[src/rtl/pfb_coeff_pkg.sv]
// Shared definitions for the PFB coefficient stream source: FSM encodings,
// stream width and coefficient sign extension.
package pfb_coeff_pkg;

    localparam int TDATA_W = 32;

    localparam logic [1:0] S_IDLE  = 2'd0;
    localparam logic [1:0] S_RUN   = 2'd1;
    localparam logic [1:0] S_DRAIN = 2'd2;

    // Sign-extend the low 'width' bits of raw to the full stream width.
    function automatic logic [TDATA_W-1:0] sext_coeff(input logic [TDATA_W-1:0] raw,
                                                      input int unsigned        width);
        logic signed [TDATA_W-1:0] w_shl;
        w_shl = $signed(raw << (TDATA_W - width));
        return $unsigned(w_shl >>> (TDATA_W - width));
    endfunction

endpackage

[src/rtl/pfb_coeff_skid_fifo.sv]
// Synchronous DEPTH x W FIFO with occupancy count; head is valid whenever not empty.
// Zero-latency read of the head, one-cycle write latency; push and pop in one cycle keep the count.
module pfb_coeff_skid_fifo #(
    parameter  int DEPTH = 4,
    parameter  int W     = 33,
    localparam int CNT_W = $clog2(DEPTH) + 1
) (
    input  logic             clk,
    input  logic             rst,
    input  logic             i_push,
    input  logic [W-1:0]     i_push_dat,
    input  logic             i_pop,
    output logic [W-1:0]     o_head_dat,
    output logic [CNT_W-1:0] o_count,
    output logic             o_empty,
    output logic             o_full
);

    localparam int PTR_W = (DEPTH > 1) ? $clog2(DEPTH) : 1;

    logic [W-1:0]     r_mem [DEPTH];
    logic [PTR_W-1:0] r_wr_ptr;
    logic [PTR_W-1:0] r_rd_ptr;
    logic [CNT_W-1:0] r_count;
    logic             w_do_push;
    logic             w_do_pop;

    assign o_empty    = (r_count == '0);
    assign o_full     = (r_count == CNT_W'(DEPTH));
    assign o_count    = r_count;
    assign o_head_dat = r_mem[r_rd_ptr];

    assign w_do_pop  = i_pop && !o_empty;
    assign w_do_push = i_push && (!o_full || w_do_pop);

    always_ff @(posedge clk or posedge rst) begin
        if (rst) begin
            r_wr_ptr <= '0;
            r_rd_ptr <= '0;
            r_count  <= '0;
        end else begin
            if (w_do_push) r_wr_ptr <= r_wr_ptr + PTR_W'(1);
            if (w_do_pop)  r_rd_ptr <= r_rd_ptr + PTR_W'(1);
            r_count <= r_count + CNT_W'(w_do_push) - CNT_W'(w_do_pop);
        end
    end

    always_ff @(posedge clk) begin
        if (w_do_push) r_mem[r_wr_ptr] <= i_push_dat;
    end

endmodule

[src/rtl/pfb_coeff_stream_tx.sv]
// Reads NUM_COEFFS words from a fixed-latency RAM and sends them as one AXI-Stream packet.
// First tvalid RD_LAT+1 cycles after start; reads are credit-limited so the skid FIFO absorbs stalls. Option: PFB_TX_CHECKSUM_EN.
module pfb_coeff_stream_tx
    import pfb_coeff_pkg::*;
#(
    parameter int ADDR_W     = 12,
    parameter int DATA_W     = 25,
    parameter int NUM_COEFFS = 4096,
    parameter int RD_LAT     = 3,
    parameter int FIFO_DEPTH = 4
) (
    input  logic               clk,
    input  logic               sync_reset,
    input  logic               start,
    output logic               busy,
    output logic               done,
    output logic               mem_rd_en,
    output logic [ADDR_W-1:0]  mem_addr,
    input  logic [DATA_W-1:0]  mem_dout,
`ifdef PFB_TX_CHECKSUM_EN
    output logic [TDATA_W-1:0] checksum,
    output logic               checksum_vld,
`endif
    output logic               m_axis_tvalid,
    output logic [TDATA_W-1:0] m_axis_tdata,
    output logic               m_axis_tlast,
    input  logic               m_axis_tready
);

    localparam int                CNT_W     = $clog2(FIFO_DEPTH) + 1;
    localparam logic [ADDR_W-1:0] LAST_ADDR = ADDR_W'(NUM_COEFFS - 1);

    logic [1:0]         r_state;
    logic [ADDR_W-1:0]  r_addr;
    logic [RD_LAT-1:0]  r_vld_dly;
    logic [RD_LAT-1:0]  r_last_dly;
    logic [CNT_W-1:0]   r_inflight;
    logic               r_done;

    logic [TDATA_W:0]   w_push_dat;
    logic [TDATA_W:0]   w_head;
    logic [CNT_W-1:0]   w_fifo_count;
    logic [CNT_W:0]     w_used;
    logic               w_empty;
    logic               w_full;
    logic               w_push;
    logic               w_pop;
    logic               w_rd_en;
    logic               w_last_rd;
    logic               w_start_acc;
    logic               w_frame_end;

    assign w_pop       = !w_empty && m_axis_tready;
    assign w_push      = r_vld_dly[RD_LAT-1];
    assign w_start_acc = (r_state == S_IDLE) && start;
    assign w_frame_end = (r_state == S_DRAIN) && w_pop && w_head[TDATA_W];

    // Outstanding words (in the RAM pipe or the FIFO) after this cycle's pop;
    // holding it at FIFO_DEPTH keeps the FIFO from overflowing yet allows 1 word/cycle.
    assign w_used    = {1'b0, r_inflight} + {1'b0, w_fifo_count} - {{CNT_W{1'b0}}, w_pop};
    assign w_rd_en   = (r_state == S_RUN) && !w_full && (w_used < (CNT_W+1)'(FIFO_DEPTH));
    assign w_last_rd = w_rd_en && (r_addr == LAST_ADDR);

    assign w_push_dat = {r_last_dly[RD_LAT-1], sext_coeff(TDATA_W'(mem_dout), DATA_W)};

    always_ff @(posedge clk or posedge sync_reset) begin
        if (sync_reset) begin
            r_state <= S_IDLE;
            r_addr  <= '0;
            r_done  <= 1'b0;
        end else begin
            r_done <= 1'b0;
            case (r_state)
                S_IDLE:  if (start) r_state <= S_RUN;
                S_RUN:   if (w_last_rd) r_state <= S_DRAIN;
                S_DRAIN: begin
                    if (w_frame_end) begin
                        r_state <= S_IDLE;
                        r_done  <= 1'b1;
                    end
                end
                default: r_state <= S_IDLE;
            endcase
            if (w_last_rd)    r_addr <= '0;
            else if (w_rd_en) r_addr <= r_addr + ADDR_W'(1);
        end
    end

    always_ff @(posedge clk or posedge sync_reset) begin
        if (sync_reset) begin
            r_vld_dly  <= '0;
            r_last_dly <= '0;
            r_inflight <= '0;
        end else begin
            r_vld_dly[0]  <= w_rd_en;
            r_last_dly[0] <= w_last_rd;
            for (int i = 1; i < RD_LAT; i++) begin
                r_vld_dly[i]  <= r_vld_dly[i-1];
                r_last_dly[i] <= r_last_dly[i-1];
            end
            r_inflight <= r_inflight + CNT_W'(w_rd_en) - CNT_W'(w_push);
        end
    end

    pfb_coeff_skid_fifo #(
        .DEPTH (FIFO_DEPTH),
        .W     (TDATA_W + 1)
    ) u_fifo (
        .clk        (clk),
        .rst        (sync_reset),
        .i_push     (w_push),
        .i_push_dat (w_push_dat),
        .i_pop      (w_pop),
        .o_head_dat (w_head),
        .o_count    (w_fifo_count),
        .o_empty    (w_empty),
        .o_full     (w_full)
    );

    // Head storage is not reset, so mask it while the FIFO is empty.
    assign m_axis_tvalid = !w_empty;
    assign m_axis_tdata  = w_empty ? '0 : w_head[TDATA_W-1:0];
    assign m_axis_tlast  = !w_empty && w_head[TDATA_W];

    assign busy      = (r_state != S_IDLE);
    assign done      = r_done;
    assign mem_rd_en = w_rd_en;
    assign mem_addr  = r_addr;

`ifdef PFB_TX_CHECKSUM_EN
    logic [TDATA_W-1:0] r_checksum;
    logic               r_checksum_vld;

    always_ff @(posedge clk or posedge sync_reset) begin
        if (sync_reset) begin
            r_checksum     <= '0;
            r_checksum_vld <= 1'b0;
        end else if (w_start_acc) begin
            r_checksum     <= '0;
            r_checksum_vld <= 1'b0;
        end else begin
            if (w_pop)       r_checksum     <= r_checksum + m_axis_tdata;
            if (w_frame_end) r_checksum_vld <= 1'b1;
        end
    end

    assign checksum     = r_checksum;
    assign checksum_vld = r_checksum_vld;
`else
    logic w_start_unused;
    assign w_start_unused = w_start_acc;
`endif

endmodule

[config.mk]
export PLATFORM = asap7
export DESIGN_NAME = pfb_coeff_stream_tx
export DESIGN_NICKNAME = d
export VERILOG_FILES = /design/src/rtl/pfb_coeff_pkg.sv /design/src/rtl/pfb_coeff_skid_fifo.sv /design/src/rtl/pfb_coeff_stream_tx.sv
export SDC_FILE = /design/constraint.sdc
export NUM_CORES = 1
export LEC_CHECK = 0
export BUFFER_PORTS_ARGS = -buffer_cell BUFx2_ASAP7_75t_R
export CAP_MARGIN = 20
export CORE_ASPECT_RATIO = 1.5
export CORE_MARGIN = 1.2
export CORE_UTILIZATION = 38
export CORNER = BC
export DETAILED_ROUTE_END_ITERATION = 10
export SYNTH_ARGS = -nofsm -noshare
export SYNTH_HDL_FRONTEND = slang
export SYNTH_HIERARCHICAL = 1
export SYNTH_MINIMUM_KEEP_SIZE = 0
export SYNTH_SLANG_ARGS = --single-unit
[constraint.sdc]
# times in ps, capacitances in fF
create_clock -name clk -period 413 [get_ports clk]
set_input_delay 41.3 -clock clk [delete_from_list [all_inputs] [get_ports clk]]
set_output_delay 41.3 -clock clk [all_outputs]
set_load 3 [all_outputs]
==> results.py, run 1 <==
metrics = {
    "sta": {
        "maxSlewViolCount": 0,
        "tightest_slew_ps": 201.0,
        "hold_viol_final": 0,
        "worst_clock_skew_ps": 5.073,
        "rsz0062_at_grt": "no",
        "max_freq_ghz": 2.898,
        "setup_tns_ps": 0,
        "period_needed_ps": 345.1,
        "setup_violations": 0,
        "fin_crit_sh_pct": 83.55,
        "max_slew_margin_pct": 37.18,
    },
    "clocking": {
        "tritoncts": "done",
        "clockBufferDepth": 2,
        "clockRootBuffer": "BUFx4",
        "cts-htree-levels": 4,
        "insertion_delay_ps": 64,
        "cts_made_buffers": 17,
        "cts.sinks": 163,
        "clk_pin_slew_ps": 13,
    },
    "power": {
        "clkPwrFrac_pct": 15.0,
        "internal-power_mw": 2.468,
        "combPwrFrac_pct": 49.5,
        "p_sw_mw": 1.295,
        "ir_drop_mv": 6.631,
        "p_seq_share_pct": 35.6,
        "cellLeakagePower_nw": 74.42,
        "powerDensity_mw_per_mm2": 29440,
        "switching_share_pct": 34.41,
    },
    "setup_path": {
        "crit_path_start": "u_fifo/o_count[1]$_DFF_PP0_",
        "path_max_fanout": 12,
        "reg2reg_depth": 9,
        "r2r_end": "r_inflight[2]$_DFF_PP0_",
        "cp_slowest_cell": "DFFASRHQNx1",
        "rr_startpoint": "u_fifo/o_count[1]$_DFF_PP0_",
        "crit_top_cell": "AND4x1",
        "cp_data_arrival_time_ps": 304,
        "path_class": "reg -> out",
        "worstPathCellList": "AND3x1 > INVx1 > AND4x1 > AND4x1 > NOR3x1 > BUFx2",
        "crit_required_ps": 372,
        "endpoint": "mem_rd_en",
        "worstSetupStartpointType": "flop",
        "worst_path_largest_cell_delay_ps": 63,
        "ff2ff_setup_slack_ps": 93,
        "cp-end-kind": "primary output",
    },
    "die": {
        "start_util_pct": 39.02,
        "die_x_um": 16.54,
        "coreArea_sq_um": 291.9,
        "rows": 77,
        "die-area_sq_um": 390.3,
        "die_y_um": 23.60,
        "pin_count": 78,
    },
    "yosys": {
        "avgSynthCellArea_sq_um": 0.1299,
        "netlist-cell-type-count": 31,
        "synthesis.area_sq_um": 113.9,
        "synthCells": 877,
        "yosysWarnings": 33,
        "synth_seq_cells": 163,
        "ys_seq_area_share_pct": 44.11,
    },
    "final_layout": {
        "fin_area_sq_um": 127.8,
        "fill_cells": 1513,
        "final_nets": 1012,
        "n_antenna_cell": 0,
        "drive_above_1_share_pct": 33.74,
        "post-route-util_pct": 43.80,
        "syn_to_final_growth_pct": 12.24,
    },
    "global_routing": {
        "grt_first_pass_wirelength_um": 3358,
        "grt_pass1_vias": 6934,
        "grt_usage_pct": 6.632,
        "grt_max_degree": 71,
        "overflow": 0,
    },
    "route": {
        "remaining_drc_errors": 0,
        "drt-initial-drc-count": 128,
        "dr.pass1.iters": 3,
        "routed_wl_um": 2080,
        "vias": 7210,
        "viasPerCell": 6.286,
        "antenna_left": 0,
        "wl_per_cell_um": 1.813,
    },
    "flow_run": {
        "cap_violations": 0,
    },
    "placement": {
        "hpwl_um": 1297,
        "gp_congestion": 0.5015,
        "io_buffers": 77,
        "placed_cell_area_sq_um": 120.5,
    },
    "hold_path": {
        "min_path_type": "in -> reg",
    },
    "status": {
        "status": "completed",
    },
}
-- layout make-up --
type                            instances  area, sq um  share of cell area [%]
Multi-Input combinational cell        548        53.11                   41.55
Sequential cell                       163        50.24                   39.30
Timing Repair Buffer                  115        8.719                   6.820
Clock buffer                           24        4.797                   3.752
Inverter                              105        4.593                   3.593
Tap cell                              154        4.491                   3.513
Tie cell                               31        1.356                   1.061
Clock inverter                          7       0.5249                  0.4106
-- routing by layer --
layer / global-route usage (%) / wire (um) / vias to the layer above / share of wire (%)
M2: 14.31 / 873 / 3939 / 42
M6: 0 / 0 / 0 / 0
M7: 0 / 0 / - / 0
M1: - / - / 3007 / -
M5: 2.141 / 65 / 0 / 3.1
M3: 13.66 / 1031 / 209 / 50
M4: 2.189 / 110 / 55 / 5.3
-- worst min-delay path by stage --
stage,from,endpoint,slack (ps),depth (start not counted)
detailed placement,r_last_dly[0]$_DFF_PP0_,r_last_dly[1]$_DFF_PP0_,31,1
global placement,r_vld_dly[1]$_DFF_PP0_,r_vld_dly[2]$_DFF_PP0_,31,1
CTS,mem_dout[21],u_fifo/r_mem[3][21]$_DFFE_PP_,2,3
floorplan,r_last_dly[0]$_DFF_PP0_,r_last_dly[1]$_DFF_PP0_,31,1
finish,m_axis_tready,done$_DFF_PP0_,7,3
global route,mem_dout[21],u_fifo/r_mem[3][21]$_DFFE_PP_,3,3
-- synth_stat cells --
| cell | instances | area [sq um] |
|---|---|---|
| AND2x2 | 38 | 3.324 |
| AND3x1 | 40 | 3.499 |
| AND4x1 | 4 | 0.4082 |
| AO21x1 | 115 | 10.06 |
| AO21x2 | 49 | 5.001 |
| AO221x1 | 1 | 0.1458 |
| AOI211x1 | 1 | 0.1750 |
| AOI21x1 | 5 | 0.5832 |
| BUFx12f | 1 | 0.2624 |
| BUFx2 | 32 | 2.333 |
| BUFx3 | 9 | 0.7873 |
| BUFx6f | 17 | 2.479 |
| DFFASRHQNx1 | 31 | 11.75 |
| DFFHQNx1 | 132 | 38.49 |
| FAx1 | 2 | 0.4082 |
| INVx1 | 105 | 4.593 |
| NAND2x1 | 71 | 6.211 |
| NAND2x2 | 2 | 0.2916 |
| NOR2x1 | 106 | 9.273 |
| NOR3x1 | 2 | 0.3208 |
| OA211x2 | 39 | 4.549 |
| OA21x2 | 35 | 3.572 |
| OAI21x1 | 2 | 0.2333 |
| OR2x2 | 2 | 0.1750 |
| OR2x6 | 1 | 0.1750 |
| OR3x1 | 3 | 0.2624 |
| OR4x1 | 4 | 0.4082 |
| OR5x1 | 3 | 0.3499 |
| TIEHIx1 | 2 | 0.08748 |
| XNOR2x2 | 18 | 2.887 |
| XOR2x2 | 5 | 0.8019 |
-- flip-flops by register name, indices dropped and copies added (netlist names) --
name,cells
r_state,2
r_inflight,3
u_fifo/r_mem,132
u_fifo/r_rd_ptr,2
u_fifo/o_count,3
r_last_dly,3
mem_addr,12
u_fifo/r_wr_ptr,2
done,1
r_vld_dly,3
-- logic make-up (layout without fill, tap and decap cells) --
family,Yosys count,after routing,share of synthesized area (%)
compound gates,247,247,21.35
simple gates,276,276,21.68
other cells,2,31,0.07680
flops,163,163,44.11
buf+inv,164,251,9.178
fa+ha+maj,2,2,0.3584
xor+xnor,23,23,3.239
-- power by group through the flow --
stage	logic (mW)	clock network (mW)	registers, mW
after floorplan	1.61	0	1.34
after global routing	1.96	0.590	1.36
after CTS	1.88	0.571	1.34
final	1.86	0.563	1.34
after global placement	1.86	0	1.36
after detailed placement	1.87	0	1.36
-- worst max-delay path: cells and delay by family (launching register included) --
kind,cells,cell delay (ps)
flops,1,63
buf+inv,2,46
simple gates,4,126
-- through the flow --
stage,power (mW),std cells,worst slack [ps],hold slack [ps]
2_1_floorplan,2.953,906,121.1,30.83
3_3_place_gp,3.218,1089,101.7,31.26
3_5_place_dp,3.223,1089,100.1,31.33
4_1_cts,3.790,1147,67.53,2.379
5_1_grt,3.908,1147,57.75,2.852
6_report,3.763,1147,67.94,6.825
-- cells in the final DEF, fill, tap and decap left out, types with 18 or more instances in the layout --
| cell type | synthesis | routed |
|---|---|---|
| INVx1 | 105 | 105 |
| BUFx2 | 32 | 105 |
| NOR2x1 | 106 | 106 |
| TIEHIx1 | 2 | 31 |
| AND3x1 | 40 | 40 |
| DFFHQNx1 | 132 | 132 |
| AO21x2 | 49 | 49 |
| AND2x2 | 38 | 38 |
| OA211x2 | 39 | 39 |
| DFFASRHQNx1 | 31 | 31 |
| OA21x2 | 35 | 35 |
| AO21x1 | 115 | 115 |
| NAND2x1 | 71 | 71 |
| XNOR2x2 | 18 | 18 |
-- timing repair --
item,4_1_cts,5_1_grt
gates resized for setup,0,0
hold buffers,27,0
endpoints found under the setup margin,0,0
hold endpoints to repair,79,0
setup buffers,0,0
Power figures use the tool's default switching activity.
==> run 2: changes to the inputs <==
==> constraint.sdc (replaced) <==
# times in ps, capacitances in fF
create_clock -name clk -period 320 [get_ports clk]
set_input_delay 32 -clock clk [delete_from_list [all_inputs] [get_ports clk]]
set_output_delay 32 -clock clk [all_outputs]
set_load 3 [all_outputs]
==> results.py, run 2 (same netlist as run 1, synthesis figures left out) <==
metrics = {
    "status": {
        "status": "finished, violations left",
        "violations": "setup timing",
    },
    "final_layout": {
        "final_common_cell": "BUFx2",
        "drive_above_1_share_pct": 36.55,
        "n_antenna_cell": 0,
        "final_nets": 1055,
        "largest_reg_flops": 132,
        "largest-register": "u_fifo/r_mem",
        "syn_to_final_growth_pct": 15.68,
        "layout_common_cells": "BUFx2, DFFHQNx1, AO21x1",
        "regArea_sq_um": 50.24,
        "multiInputGateArea_sq_um": 53.11,
        "fill_cells": 1468,
    },
    "setup_path": {
        "worst_path_largest_cell_delay_ps": 42,
        "path_max_fanout": 88,
        "ff2ff_setup_slack_ps": 51,
        "crit_required_ps": 288,
        "cp_data_arrival_time_ps": 292,
        "endpoint": "m_axis_tdata[29]",
        "rr_startpoint": "u_fifo/o_count[2]$_DFF_PP0_",
        "path_class": "reg -> out",
        "cp-end-kind": "primary output",
        "reg2reg_depth": 9,
        "path_depth": 7,
        "worstPathCellList": "BUFx6f > BUFx24 > NAND2x1 > OA21x2 > AO21x1 > AND2x2 > BUFx2",
        "path_buf_inv": 3,
        "cp_slowest_cell": "DFFASRHQNx1",
        "worstSetupStartpointType": "flop",
        "crit_path_start": "u_fifo/r_rd_ptr[0]$_DFFE_PP0P_",
        "r2r_end": "r_inflight[2]$_DFF_PP0_",
        "critical_path.top_delay_family": "buffers and inverters",
    },
    "placement": {
        "io_buffers": 77,
        "hpwl_um": 1303,
        "gp_congestion": 0.5163,
    },
    "global_routing": {
        "grt_max_degree": 89,
        "grt_pass1_vias": 7035,
        "grt_usage_pct": 6.838,
        "grt_first_pass_wirelength_um": 3474,
        "overflow": 0,
    },
    "clocking": {
        "clockBufferDepth": 2,
        "cts_made_buffers": 17,
        "tritoncts": "done",
        "clockRootBuffer": "BUFx4",
        "insertion_delay_ps": 63,
        "cts.sinks": 163,
        "clk_pin_slew_ps": 13,
        "cts-htree-levels": 4,
    },
    "die": {
        "die-area_sq_um": 390.3,
        "start_util_pct": 39.02,
        "die_y_um": 23.60,
        "die_x_um": 16.54,
        "pin_count": 78,
        "coreArea_sq_um": 291.9,
        "rows": 77,
    },
    "sta": {
        "max_freq_ghz": 3.083,
        "fin_ws_ps": -4.337,
        "max_slew_margin_pct": 49.28,
        "maxSlewViolCount": 0,
        "rsz0062_at_grt": "no",
        "tightest_slew_ps": 162.3,
        "worst_clock_skew_ps": 4.217,
        "hold_viol_final": 0,
        "fin_crit_sh_pct": 101.4,
        "setup_tns_ps": -19.28,
        "setup_violations": 7,
        "period_needed_ps": 324.3,
    },
    "route": {
        "dr.pass1.iters": 4,
        "routed_wl_um": 2170,
        "vias": 7386,
        "wl_per_cell_um": 1.822,
        "remaining_drc_errors": 0,
        "antenna_left": 0,
        "drt-initial-drc-count": 158,
        "m4_length_um": 99,
        "viasPerCell": 6.202,
        "m2_length_um": 881,
        "wl_m3_um": 1122,
    },
    "flow_run": {
        "cap_violations": 0,
    },
    "power": {
        "ir_drop_mv": 11.34,
        "cellLeakagePower_nw": 77.28,
        "total_power_mw": 4.933,
        "powerDensity_mw_per_mm2": 37440,
    },
    "hold_path": {
        "min_path_type": "in -> reg",
    },
}
## run 2: cell count changes in the layout (fill, tap and decap cells not counted)
cell,previous run,this run
BUFx5,0,1
INVx6,1,0
BUFx4,2,1
INVx2,2,0
BUFx6f,3,6
BUFx2,105,135
INVx5,0,1
BUFx24,1,2
INVx3,4,5
BUFx3,8,17
BUFx12,3,2
BUFx4f,1,4
## run 2: per-layer routing
metal / part of all wire, % / GRT usage, % / vias to the layer above
M7: 0 / 0 / -
M6: 0 / 0 / 0
M4: 4.6 / 1.854 / 56
M5: 3.1 / 2.356 / 0
M3: 52 / 14.31 / 242
M1: - / - / 3094
M2: 41 / 14.71 / 3994
## run 2: metrics by stage
stage / utilization, % / setup slack (ps) / hold WS (ps) / area [sq um] / std cells
floorplan: - / 28.06 / 29.44 / 115.2 / 906
global placement: 41.58 / 46.75 / 31.34 / 121.4 / 1093
detailed placement: 41.58 / 44.82 / 31.47 / 121.4 / 1093
CTS: 44.87 / 2.694 / 2.340 / 131.0 / 1183
global route: 45.14 / 0.03397 / 1.091 / 131.8 / 1191
finish: 45.14 / -4.337 / 4.258 / 131.8 / 1191
## run 2: repair_timing
item / 4_1_cts / 5_1_grt
setup endpoints to repair: 1 / 14
setup buffers: 2 / 8
resized for setup: 0 / 1
hold buffers: 56 / 0
endpoints found under the hold margin: 104 / 0
## run 2: worst register-to-register path, stage delays in order (launching register included)
cell and delay (ps):
DFFASRHQNx1 54, AND3x1 18, INVx1 14, AND4x1 32, AND4x1 31, NOR3x1 19, AND2x2 21, FAx1 16
XNOR2x2 29, XNOR2x2 20
## run 2: report_power, final
part	internal, mW	switching, mW
sequential	1.44	0.287
clock	0.428	0.299
combinational	1.37	1.11
## run 2: how the worst min path moves through the flow
stage	start	end	slack [ps]	depth (start not counted)
after global placement	r_last_dly[1]$_DFF_PP0_	r_last_dly[2]$_DFF_PP0_	31	1
after floorplan	sync_reset	u_fifo/o_count[0]$_DFF_PP0_	29	1
after detailed placement	r_vld_dly[0]$_DFF_PP0_	r_vld_dly[1]$_DFF_PP0_	31	1
after CTS	mem_dout[9]	u_fifo/r_mem[1][9]$_DFFE_PP_	2	4
after global routing	mem_dout[2]	u_fifo/r_mem[1][2]$_DFFE_PP_	1	4
final	mem_dout[23]	u_fifo/r_mem[1][23]$_DFFE_PP_	4	4
## run 2: final cells by class
class	count	area share, %
clock buffer	26	3.707
clock inverter	6	0.3541
inverter	105	3.486
multi-input combinational	548	40.31
sequential	163	38.13
tap	154	3.408
tie	31	1.029
timing repair buffer	158	9.572
==> run 3: changes to the inputs <==
--- a/config.mk
+++ b/config.mk
@@ -5,7 +5,7 @@
 export SDC_FILE = /design/constraint.sdc
 export NUM_CORES = 1
 export LEC_CHECK = 0
-export BUFFER_PORTS_ARGS = -buffer_cell BUFx2_ASAP7_75t_R
+export BUFFER_PORTS_ARGS = -buffer_cell BUFx3_ASAP7_75t_R
 export CAP_MARGIN = 20
 export CORE_ASPECT_RATIO = 1.5
 export CORE_MARGIN = 1.2
==> results.py, run 3 (same netlist as run 1, synthesis figures left out) <==
metrics = {
    "status": {
        "status": "completed",
    },
    "sta": {
        "setup_tns_ps": 0,
        "max_freq_ghz": 3.261,
        "maxSlewViolCount": 0,
        "hold_viol_final": 0,
        "tightest_slew_ps": 144.7,
        "fin_crit_sh_pct": 95.82,
        "worst_clock_skew_ps": 4.198,
        "rsz0062_at_grt": "no",
        "period_needed_ps": 306.6,
        "setup_violations": 0,
        "max_slew_margin_pct": 54.78,
    },
    "die": {
        "coreArea_sq_um": 291.9,
        "die-area_sq_um": 390.3,
        "start_util_pct": 39.02,
        "rows": 77,
        "pin_count": 78,
        "die_y_um": 23.60,
        "die_x_um": 16.54,
    },
    "final_layout": {
        "drive_above_1_share_pct": 36.55,
        "largest-register": "u_fifo/r_mem",
        "fill_cells": 1549,
        "instances_no_fill": 1191,
        "final_common_cell": "DFFHQNx1",
        "final_nets": 1055,
        "n_antenna_cell": 0,
        "layout_common_cells": "DFFHQNx1, AO21x1, NOR2x1",
        "largest_reg_flops": 132,
        "regArea_sq_um": 50.24,
        "syn_to_final_growth_pct": 16.62,
        "multiInputGateArea_sq_um": 53.11,
    },
    "power": {
        "cellLeakagePower_nw": 79.03,
        "combPwrFrac_pct": 50.3,
        "switching_share_pct": 34.08,
        "p_seq_share_pct": 34.3,
        "p_sw_mw": 1.711,
        "powerDensity_mw_per_mm2": 37800,
        "internal-power_mw": 3.309,
        "ir_drop_mv": 9.098,
        "clkPwrFrac_pct": 15.4,
    },
    "global_routing": {
        "grt_pass1_vias": 7061,
        "grt_max_degree": 69,
        "grt_usage_pct": 6.898,
        "grt_first_pass_wirelength_um": 3484,
        "overflow": 0,
    },
    "clocking": {
        "cts_made_buffers": 17,
        "clockBufferDepth": 2,
        "cts-htree-levels": 4,
        "insertion_delay_ps": 64,
        "cts_resized": 0,
        "tritoncts": "done",
        "cts.sinks": 163,
        "clk_pin_slew_ps": 13,
        "clockRootBuffer": "BUFx4",
    },
    "setup_path": {
        "cp_data_arrival_time_ps": 275,
        "path_max_fanout": 11,
        "cp-end-kind": "primary output",
        "path_class": "reg -> out",
        "crit_required_ps": 288,
        "worstSetupStartpointType": "flop",
    },
    "route": {
        "dr.pass1.iters": 3,
        "antenna_left": 0,
        "drt-initial-drc-count": 156,
        "routed_wl_um": 2165,
        "vias": 7362,
        "remaining_drc_errors": 0,
        "viasPerCell": 6.181,
        "wl_per_cell_um": 1.818,
    },
    "placement": {
        "gp_congestion": 0.5147,
        "dp.cells": 1093,
        "hpwl_um": 1328,
        "io_buffers": 77,
    },
    "flow_run": {
        "cap_violations": 0,
    },
    "hold_path": {
        "min_path_type": "in -> reg",
    },
}
## run 3: changes by cell type in the layout (fill, tap and decap cells not counted), sizes merged
| cell | delta |
|---|---|
| BUF | -2 |
| INV | +2 |
## run 3: path summary, 6_finish.rpt
| path | startpoint | end | slack [ps] | cells after the start |
|---|---|---|---|---|
| setup / recovery | u_fifo/o_count[2]$_DFF_PP0_ | mem_rd_en | 13 | 7 |
| hold reg to reg | r_last_dly[1]$_DFF_PP0_ | r_last_dly[2]$_DFF_PP0_ | 28 | 1 |
| hold / removal | mem_dout[24] | u_fifo/r_mem[0][24]$_DFFE_PP_ | 2 | 2 |
| max in group asynchronous | sync_reset | r_inflight[2]$_DFF_PP0_ | 277 | 3 |
| min in group asynchronous | sync_reset | u_fifo/o_count[1]$_DFF_PP0_ | 4 | 5 |
| setup reg to reg | u_fifo/o_count[2]$_DFF_PP0_ | r_inflight[2]$_DFF_PP0_ | 56 | 9 |
## run 3: area by class of cell
cell class	count	share of cell area, %
clock buffers	24	3.809
clock inverters	8	0.5379
inverters	105	3.458
multi-input cells	548	39.99
flip-flops and latches	163	37.83
well taps	154	3.381
tie cells	31	1.021
repair buffers	158	9.978
## run 3: per-layer routing
layer / wire, um / track usage, % / up-vias / share of wire [%]
M1: - / - / 3094 / -
M2: 852 / 14.62 / 3972 / 39
M3: 1130 / 14.62 / 245 / 52
M4: 119 / 2.140 / 51 / 5.5
M5: 63 / 2.100 / 0 / 2.9
M6: 0 / 0 / 0 / 0
M7: 0 / 0 / - / 0
## run 3: through the flow
| stage | util, % | worst slack (ps) | hold slack, ps | power [mW] | instance area [sq um] |
|---|---|---|---|---|---|
| 6_report | 45.50 | 13.36 | 2.424 | 5.021 | 132.8 |
| 5_1_grt | 45.50 | 2.645 | 0.1150 | 5.203 | 132.8 |
| 4_1_cts | 45.26 | 2.904 | 0.1943 | 5.038 | 132.1 |
| 3_5_place_dp | 41.84 | 45.84 | 31.23 | 4.242 | 122.1 |
| 3_3_place_gp | 41.84 | 46.90 | 31.14 | 4.235 | 122.1 |
| 2_1_floorplan | - | 28.06 | 29.44 | 3.811 | 115.2 |
## run 3: worst max-delay path, cell delays in order, from the launching register on
cell,delay (ps)
DFFASRHQNx1,53
AND3x1,17
INVx1,14
AND4x1,32
AND4x1,31
NOR3x1,17
BUFx3,24
BUFx3,20
## run 3: repair_timing
action                                  in CTS  in global routing
hold buffers                                54                  5
endpoints found under the hold margin      105                  5
endpoints found under the setup margin       2                  1
setup buffers                                3                  4
## run 3: power groups by stage
| stage | clock network, mW | logic, mW | registers (mW) |
|---|---|---|---|
| detailed placement | 0 | 2.47 | 1.77 |
| global placement | 0 | 2.47 | 1.77 |
| finish | 0.772 | 2.53 | 1.72 |
| floorplan | 0 | 2.08 | 1.73 |
| global route | 0.807 | 2.65 | 1.75 |
| CTS | 0.784 | 2.52 | 1.73 |
